--- config.mk ---
export PLATFORM = asap7
export DESIGN_NAME = ld_st_unit
export DESIGN_NICKNAME = d
export VERILOG_FILES = /design/src/rtl/loopers_pkg.sv /design/src/rtl/lsu_sq_fwd.sv /design/src/rtl/ld_st_unit.sv
export SDC_FILE = /design/constraint.sdc
export NUM_CORES = 1
export LEC_CHECK = 0
export ABC_AREA = 1
export BUFFER_PORTS_ARGS = -buffer_cell BUFx3_ASAP7_75t_R
export CORE_AREA = 0.8 0.8 21.6 21.8
export CORNER = BC
export DETAILED_ROUTE_END_ITERATION = 16
export DIE_AREA = 0 0 22.4 22.6
export MAX_ROUTING_LAYER = M5
export PLACE_DENSITY = 0.73
export SYNTH_ARGS = -nofsm -noshare
export SYNTH_HDL_FRONTEND = slang
export SYNTH_HIERARCHICAL = 1
export SYNTH_MINIMUM_KEEP_SIZE = 0
export SYNTH_SLANG_ARGS = --single-unit
--- constraint.sdc ---
# times in ps, capacitances in fF
create_clock -name clk -period 490 [get_ports clk]
set_clock_uncertainty 20 [all_clocks]
set_input_delay 49 -clock clk [delete_from_list [all_inputs] [get_ports clk]]
set_output_delay 49 -clock clk [all_outputs]
set_load 0.5 [all_outputs]
--- src/rtl/loopers_pkg.sv ---
// Shared types and widths for the Loopers memory stage.
// Store-queue entry layout lives here so every unit agrees on it.
package loopers_pkg;

  localparam int DATA_W       = 16;
  localparam int ADDR_W       = 16;
  localparam int TAG_W_DEF    = 6;
  localparam int SQ_DEPTH_DEF = 4;

  // Queue slot; the ROB tag is not stored because every op
  // reports completion the cycle after it is accepted.
  typedef struct packed {
    logic [ADDR_W-1:0] addr;
    logic [DATA_W-1:0] data;
    logic              cmt;
  } sq_entry_t;

endpackage

--- src/rtl/lsu_sq_fwd.sv ---
// Youngest-match selector for store-to-load forwarding.
// Scans oldest to youngest from head; the last hit wins.
module lsu_sq_fwd
  import loopers_pkg::*;
#(
  parameter int DEPTH = SQ_DEPTH_DEF,
  parameter int IW    = $clog2(DEPTH)
) (
  input  logic [DEPTH-1:0]             vld,
  input  logic [DEPTH-1:0][ADDR_W-1:0] addrs,
  input  logic [IW-1:0]                head,
  input  logic [ADDR_W-1:0]            ld_addr,
  output logic                         hit,
  output logic [IW-1:0]                hit_idx
);

  logic [IW-1:0] idx;

  // Age-ordered walk so a younger match overrides an older one
  always_comb begin
    hit     = 1'b0;
    hit_idx = '0;
    idx     = '0;
    for (int k = 0; k < DEPTH; k++) begin
      idx = head + IW'(k);
      if (vld[idx] && (addrs[idx] == ld_addr)) begin
        hit     = 1'b1;
        hit_idx = idx;
      end
    end
  end

endmodule

--- src/rtl/ld_st_unit.sv ---
// Load/store stage: in-order store queue, commit tracking,
// drain to data memory and store-to-load forwarding.
module ld_st_unit
  import loopers_pkg::*;
#(
  parameter int SQ_DEPTH = SQ_DEPTH_DEF,
  parameter int TAG_W    = TAG_W_DEF
) (
  input  logic              clk,
  input  logic              rst_n,
  input  logic              flush,
  input  logic              mem_vld,
  input  logic              mem_ld,
  input  logic [ADDR_W-1:0] mem_addr,
  input  logic [DATA_W-1:0] mem_st_data,
  input  logic [TAG_W-1:0]  mem_tag,
  output logic              mem_rdy,
  input  logic              st_cmt,
  output logic [ADDR_W-1:0] dmem_addr,
  output logic [DATA_W-1:0] dmem_wdata,
  output logic              dmem_we,
  output logic              dmem_re,
  input  logic [DATA_W-1:0] dmem_rdata,
  output logic              cmp_vld,
  output logic [TAG_W-1:0]  cmp_tag,
  output logic              cmp_is_ld,
  output logic [DATA_W-1:0] cmp_data,
  output logic              sq_full,
  output logic              sq_empty
);

  localparam int IW = $clog2(SQ_DEPTH);
  localparam int PW = IW + 1;

  sq_entry_t q [SQ_DEPTH];

  logic [PW-1:0] head;
  logic [PW-1:0] cmt_ptr;
  logic [PW-1:0] tail;
  logic [PW-1:0] cmt_nxt;
  logic [PW-1:0] occ;
  logic [PW-1:0] off;

  logic [SQ_DEPTH-1:0]             vld;
  logic [SQ_DEPTH-1:0][ADDR_W-1:0] addrs;

  logic          hit;
  logic [IW-1:0] hit_idx;

  sq_entry_t hd;

  logic acc;
  logic st_acc;
  logic ld_acc;
  logic ld_mem;
  logic cmt_ok;
  logic drain;

  logic              cmp_vld_q;
  logic              src_mem;
  logic [DATA_W-1:0] ld_data;

  assign occ      = tail - head;
  assign sq_empty = (head == tail);
  assign sq_full  = (head[IW-1:0] == tail[IW-1:0])
                  & (head[IW] != tail[IW]);
  assign mem_rdy  = ~sq_full;

  assign acc    = rst_n & mem_vld & mem_rdy & ~flush;
  assign st_acc = acc & ~mem_ld;
  assign ld_acc = acc & mem_ld;
  assign ld_mem = ld_acc & ~hit;

  // Only entries already queued can be committed this cycle
  assign cmt_ok  = st_cmt & (cmt_ptr != tail);
  assign cmt_nxt = cmt_ok ? cmt_ptr + PW'(1) : cmt_ptr;

  assign hd    = q[head[IW-1:0]];
  assign drain = ~sq_empty & hd.cmt & ~ld_mem;

  // Slot valid when its age offset from head is below occupancy
  always_comb begin
    vld   = '0;
    addrs = '0;
    off   = '0;
    for (int i = 0; i < SQ_DEPTH; i++) begin
      off      = {1'b0, IW'(i) - head[IW-1:0]};
      vld[i]   = (off < occ);
      addrs[i] = q[i].addr;
    end
  end

  lsu_sq_fwd #(
    .DEPTH (SQ_DEPTH),
    .IW    (IW)
  ) u_fwd (
    .vld     (vld),
    .addrs   (addrs),
    .head    (head[IW-1:0]),
    .ld_addr (mem_addr),
    .hit     (hit),
    .hit_idx (hit_idx)
  );

  // Memory port: an unforwarded load takes it ahead of drain
  always_comb begin
    dmem_re    = ld_mem;
    dmem_we    = drain;
    dmem_addr  = '0;
    dmem_wdata = '0;
    if (ld_mem) begin
      dmem_addr = mem_addr;
    end else if (drain) begin
      dmem_addr  = hd.addr;
      dmem_wdata = hd.data;
    end
  end

  // Queue pointers and entries; flush rewinds tail to commit point
  always_ff @(posedge clk or negedge rst_n) begin
    if (!rst_n) begin
      head    <= '0;
      cmt_ptr <= '0;
      tail    <= '0;
      for (int i = 0; i < SQ_DEPTH; i++) begin
        q[i] <= '0;
      end
    end else begin
      if (drain) begin
        head <= head + PW'(1);
      end
      cmt_ptr <= cmt_nxt;
      if (flush) begin
        tail <= cmt_nxt;
      end else if (st_acc) begin
        tail <= tail + PW'(1);
      end
      if (st_acc) begin
        q[tail[IW-1:0]] <= '{
          addr: mem_addr,
          data: mem_st_data,
          cmt:  1'b0
        };
      end
      if (cmt_ok) begin
        q[cmt_ptr[IW-1:0]].cmt <= 1'b1;
      end
    end
  end

  // Completion bundle registered one cycle after acceptance
  always_ff @(posedge clk or negedge rst_n) begin
    if (!rst_n) begin
      cmp_vld_q <= 1'b0;
      cmp_tag   <= '0;
      cmp_is_ld <= 1'b0;
      src_mem   <= 1'b0;
      ld_data   <= '0;
    end else begin
      cmp_vld_q <= acc;
      cmp_tag   <= acc ? mem_tag : '0;
      cmp_is_ld <= ld_acc;
      src_mem   <= ld_mem;
      ld_data   <= (ld_acc & hit) ? q[hit_idx].data : '0;
    end
  end

  // A flush kills the completion of last cycle's op as it emerges
  assign cmp_vld  = cmp_vld_q & ~flush;
  assign cmp_data = src_mem ? dmem_rdata : ld_data;

endmodule

==> impl_metrics.toml, run 1 <==
[outcome]
status = "finished with violations"
violations = "negative setup slack"

[grt]
grt_start_max_net_pins = 115
grt_pass1_wl_um = 7730
gr-total-overflow = 0
grt_pass1_vias = 14800
grt.total_usage_pct = 15.7

[sta]
layout_setup_ws_ps = -36.6
hold_viol = 0
fin_crit_sh_pct = 107
maxClockFrequency_ghz = 1.90
slew_violations = 0
rsz0062_at_grt = "true"
worstMarginPinSlew_ps = 218
finalCriticalPeriod_ps = 527
setup_viol = 33
hold_slack_ps = 4.82
max-slew-margin-rel_pct = 32.0

[setup_path]
reg2reg_slack_ps = 34
worstReg2RegStart = "head[0]"
crit_family = "buffers and inverters"
reg2reg_depth = 24
crit_chain = "INVx3 -> BUFx12f -> BUFx12f -> INVx6 -> BUFx6f -> NAND2x1 -> NAND3x1 -> INVx1 -> OAI21x1 -> NAND2x1 -> NOR2x1 -> NAND2x1 -> NOR2x1 -> NAND3x1 -> INVx1 -> OR4x1 -> INVx1 -> AND2x4 -> NOR2x2 -> BUFx6f -> BUFx12f -> OA21x2 -> BUFx3"
worstPathArrival_ps = 458
cp_num_buf_inv = 11
worstPathRequired_ps = 421
critPathKind = "register to primary output"
cp_max_fo = 15
cp-end-kind = "primary output"
cp-start-kind = "register"
cp_slowest_cell = "DFFASRHQNx1"
critPathMaxStageDelay_ps = 49
regToRegEndpoint = "head[1]"

[detailed_routing]
wl_m2_um = 1970
wl_m3_um = 2430
wl_per_cell_um = 2.17
wl_m4_um = 600
viasPerCell = 7.07
vias = 16700
drcViolationCount = 0
drtAntennaViolNets = 0
postRouteWirelength_um = 5140
dr.pass1.iters = 6
drtIter0Drc = 338
dr.max_layer_used = "M5"

[synth]
syn-mean-instance-area_um2 = 0.116
synth_compound_area_share_pct = 27.2
netlist_area_um2 = 217
synth_comb_area_leader = "simple AND/OR/NAND/NOR gates"
yosys.area_share.simple_pct = 30.3
netlist_instances = 1868
synth.yosys.warnings = 33
ys_top_cells_by_area = "DFFASRHQNx1, NOR2x1, NAND2x1"
yosysUniqueCellTypes = 39
synth_top_area_cell = "DFFASRHQNx1"
ys_ff_latch = 166
async_reset_ff_share_pct = 100
synthFlopType = "DFFASRHQNx1"
yosysTopAreaCellShare_pct = 29.0
synth_commonest_cells = "NOR2x1, INVx1, NAND2x1"
synth_xor_area_share_pct = 2.47
synthAdderAreaFrac_pct = 0.0605
yosysSeqAreaShare_pct = 29.0
post-synth-top-count-cell = "NOR2x1"

[power_and_ir_drop]
power_density_mw_per_mm2 = 21100
total_power_mw = 5.30
leakagePower_nw = 142
irDropWorstVdd_v = 0.00881

[cts]
clk_pin_slew_ps = 14
clock_sinks = 166
htree_levels = 4
cts.path.max_buffers = 2
cts_root_buffer = "BUFx4"
cts_buffers = 17
cts_tree = "built"
clk_latency_ps = 71

[floorplan]
die-height_um = 22.6
ios = 121
dieWidth_um = 22.4
start_util_pct = 50.2
coreArea_um2 = 432
dieArea_um2 = 506
num_rows = 77

[worst_hold_path]
hp-class = "input port to asynchronous set/reset pin"

[placement]
dp_hpwl_um = 3660
place_ws_ps = 17.0
routabilityCongestion = 0.653
port_buffers = 120
place_area_um2 = 235

[finish]
fin_area_um2 = 252
syn2layout_area_growth_pct = 16.0
layout.nets = 2259
drive_gt1_share_pct = 26.9
nFillCells = 2342
n_antenna_cell = 0

[job]
maxCapViolCount = 0
[state kept, by name, summed over array words and instances (netlist names)]
register,flops
cmp_vld_q,1
cmp_is_ld,1
tail,3
cmp_tag,6
src_mem,1
head,3
ld_data,16
q,68
addrs,64
cmt_ptr,3
[cell usage in the layout (no fill, tap or decap), drive strengths merged, types with 27 or more instances in the layout]
cell type / instances
TIEHI: 166
NOR2: 304
OAI21: 87
OA21: 151
AOI21: 88
AO21: 185
NAND2: 295
BUF: 278
NAND3: 37
XOR2: 27
DFFASRHQN: 166
INV: 302
[worst register-to-register path, stage delays in order (launching register included)]
cell         delay [ps]
DFFASRHQNx1          49
INVx3                12
BUFx12f              15
BUFx12f              15
INVx6                19
BUFx6f               24
NAND2x1              17
NAND3x1              13
INVx1                13
OAI21x1               9
NAND2x1              15
NOR2x1               11
NAND2x1              13
NOR2x1               13
NAND3x1              13
INVx1                11
OR4x1                30
INVx1                 9
AND2x4               18
NOR2x2               10
BUFx6f               18
BUFx6f               17
BUFx3                17
NAND2x1              11
XOR2x2               27
[stage by stage]
step	cells	util (%)	setup TNS [ps]
after global placement	2251	54.4	0
final	2366	58.2	-1121
after floorplan	2033	-	0
after CTS	2356	57.6	-773
after global routing	2366	58.2	-1638
after detailed placement	2251	54.4	0
[worst max-delay path by stage]
stage | cells past startpoint | slack, ps | end | start
after floorplan | 21 | 9 | dmem_addr[10] | head[0]
after global placement | 21 | 24 | dmem_addr[11] | tail[2]
after detailed placement | 21 | 17 | dmem_wdata[13] | tail[2]
after CTS | 21 | -26 | dmem_wdata[0] | head[0]
after global routing | 23 | -52 | dmem_wdata[0] | head[0]
final | 23 | -37 | dmem_wdata[0] | head[0]
[repair_timing]
item / CTS / global route
gates cloned: 5 / 2
pin swaps: 22 / 34
endpoints found under the hold margin: 94 / 0
setup buffers: 25 / 8
hold buffers: 43 / 0
gates resized for setup: 40 / 26
endpoints found under the setup margin: 33 / 34
[where the power goes]
part / leakage (nW) / switching, mW / internal (mW)
clock: 4.44 / 0.218 / 0.234
combinational: 120 / 2.32 / 1.69
sequential: 18.0 / 0.0944 / 0.736
total: 142 / 2.64 / 2.66
[layer usage]
layer	GRT usage, %	up-vias
M4	2.72	92
M6	-	0
M2	30.4	9167
M1	-	6390
M7	-	-
M5	2.76	0
M3	23.1	1082
[logic make-up after synthesis]
| family | Yosys count |
|---|---|
| fa+ha+maj | 1 |
| other cells | 1 |
| xor+xnor | 33 |
| compound gates | 564 |
| simple gates | 699 |
| flops | 166 |
| buf+inv | 404 |
[layout make-up]
| cell class | instances | area, um2 | area share [%] |
|---|---|---|---|
| inverters | 291 | 13.0 | 5.18 |
| repair buffers | 257 | 25.5 | 10.1 |
| clock buffers | 21 | 3.86 | 1.54 |
| clock inverters | 11 | 1.71 | 0.678 |
| multi-input cells | 1297 | 132 | 52.7 |
| tie cells | 166 | 7.26 | 2.89 |
| repair inverters | 3 | 0.350 | 0.139 |
| well taps | 154 | 4.49 | 1.79 |
| flip-flops and latches | 166 | 62.9 | 25.0 |
(Power assumes the default switching activity.)
==> run 2: changes to the inputs <==
RECOVER_POWER = 100   (was default)
==> impl_metrics.toml, run 2 (synthesis results as in run 1) <==
[sta]
layout_setup_ws_ps = -38.7
rsz0062_at_grt = "true"
hold_slack_ps = 5.49
fin_crit_sh_pct = 108
hold_viol = 0
maxClockFrequency_ghz = 1.89
slew_violations = 115
worstMarginPinSlew_ps = 389
max-slew-margin-rel_pct = -21.4
finalCriticalPeriod_ps = 529
setup_viol = 33

[cts]
cts.path.max_buffers = 2
clk_latency_ps = 70
cts_buffers = 17
htree_levels = 4
cts_root_buffer = "BUFx4"
clock_sinks = 166
clk_pin_slew_ps = 17
cts_tree = "built"

[setup_path]
reg2reg_depth = 24
endpoint = "dmem_wdata[0]"
worstPathArrival_ps = 460
cp_max_fo = 15
setup.worst_path.start = "head[0]"
cp-start-kind = "register"
worstReg2RegStart = "head[0]"
regToRegEndpoint = "head[1]"
cp-end-kind = "primary output"
worstPathRequired_ps = 421
critPathKind = "register to primary output"
reg2reg_slack_ps = 32

[detailed_routing]
wl_per_cell_um = 2.17
viasPerCell = 7.07
postRouteWirelength_um = 5130
drcViolationCount = 0
vias = 16700
dr.pass1.iters = 6
drtIter0Drc = 312
drtAntennaViolNets = 0

[finish]
final_common_cell = "NOR2x1"
mostFrequentLayoutCells = "NOR2x1, INVx1, NAND2x1"
nFillCells = 2349
syn2layout_area_growth_pct = 15.9
top_register = "q"
layoutNonFillerInstCount = 2366
drive_gt1_share_pct = 26.9
layout.nets = 2259
n_antenna_cell = 0
largest_reg_flops = 68
fin_area_um2 = 251
finalCoreUtilization_pct = 58.1

[job]
maxCapViolCount = 1

[grt]
grt.total_usage_pct = 15.7
gr-total-overflow = 0
grt_start_max_net_pins = 115
grt_pass1_wl_um = 7730
grt_pass1_vias = 14800

[placement]
place_area_um2 = 235
port_buffers = 120
dp_hpwl_um = 3660
routabilityCongestion = 0.653
place_ws_ps = 17.0
dp_cells = 2251

[floorplan]
num_rows = 77
dieArea_um2 = 506
ios = 121
coreArea_um2 = 432
start_util_pct = 50.2
dieWidth_um = 22.4
die-height_um = 22.6

[power_and_ir_drop]
irDropWorstVdd_v = 0.00883
leakagePower_nw = 142
power_density_mw_per_mm2 = 21100

[outcome]
status = "finished with violations"
violations = "max-capacitance violations, max-slew violations, negative setup slack"

[worst_hold_path]
hp-class = "input port to register"
[run 2: metrics by stage]
stage               power [mW]  TNS (ps)
floorplan                 4.05         0
detailed placement        4.50         0
CTS                       5.18      -773
global placement          4.47         0
global route              5.48     -1638
finish                    5.30     -1184
[run 2: worst min-delay path by stage]
stage | cells past startpoint | to | from
after floorplan | 0 | addrs[0] | rst_n
after global placement | 2 | q[33] | q[33]
after detailed placement | 2 | q[33] | q[33]
after CTS | 5 | cmp_tag[3] | mem_tag[3]
after global routing | 5 | cmp_tag[3] | mem_tag[3]
final | 4 | addrs[16] | mem_addr[0]
[run 2: layer usage]
layer  global-route usage [%]  routed length, um
M7                          -                  0
M6                          -                  0
M5                       2.76                132
M4                       2.72                580
M3                       23.1               2430
M2                       30.4               1980
[run 2: power by group]
group          internal (mW)  switching (mW)  total, mW
Sequential             0.737          0.0944      0.831
Clock                  0.234           0.218      0.452
Combinational           1.69            2.33       4.02
Total                   2.66            2.64       5.30
[run 2: final cells by class]
cell class,instances,area [um2],share of cell area [%]
multi-input combinational,1297,132,52.7
sequential,166,62.9,25.0
timing repair buffer,257,25.3,10.0
inverter,291,13.0,5.19
tie,166,7.26,2.89
tap,154,4.49,1.79
clock buffer,21,3.86,1.54
clock inverter,11,1.71,0.679
timing repair inverter,3,0.350,0.139
[run 2: what timing repair did]
action                     in CTS  in global routing
setup endpoints to repair      33                 34
pin swaps                      22                 34
gates resized for setup        40                 26
gates cloned                    5                  2
setup buffers                  25                  8
hold endpoints to repair       94                  0
hold buffers                   43                  0
[run 2: critical path: stages (launching register included)]
cell         delay [ps]
DFFASRHQNx1          49
INVx3                12
BUFx12f              15
BUFx12f              15
INVx6                16
BUFx12f              21
BUFx3                18
NOR2x1               11
OA21x2               20
OAI21x1               8
NAND2x1              11
NOR2x1               11
NAND2x1              12
NOR2x1               13
NAND3x1              13
INVx1                11
OR4x1                30
INVx1                 9
AND2x4               18
NOR2x2               10
BUFx6f               18
BUFx12f              14
OA21x2               14
BUFx3                12
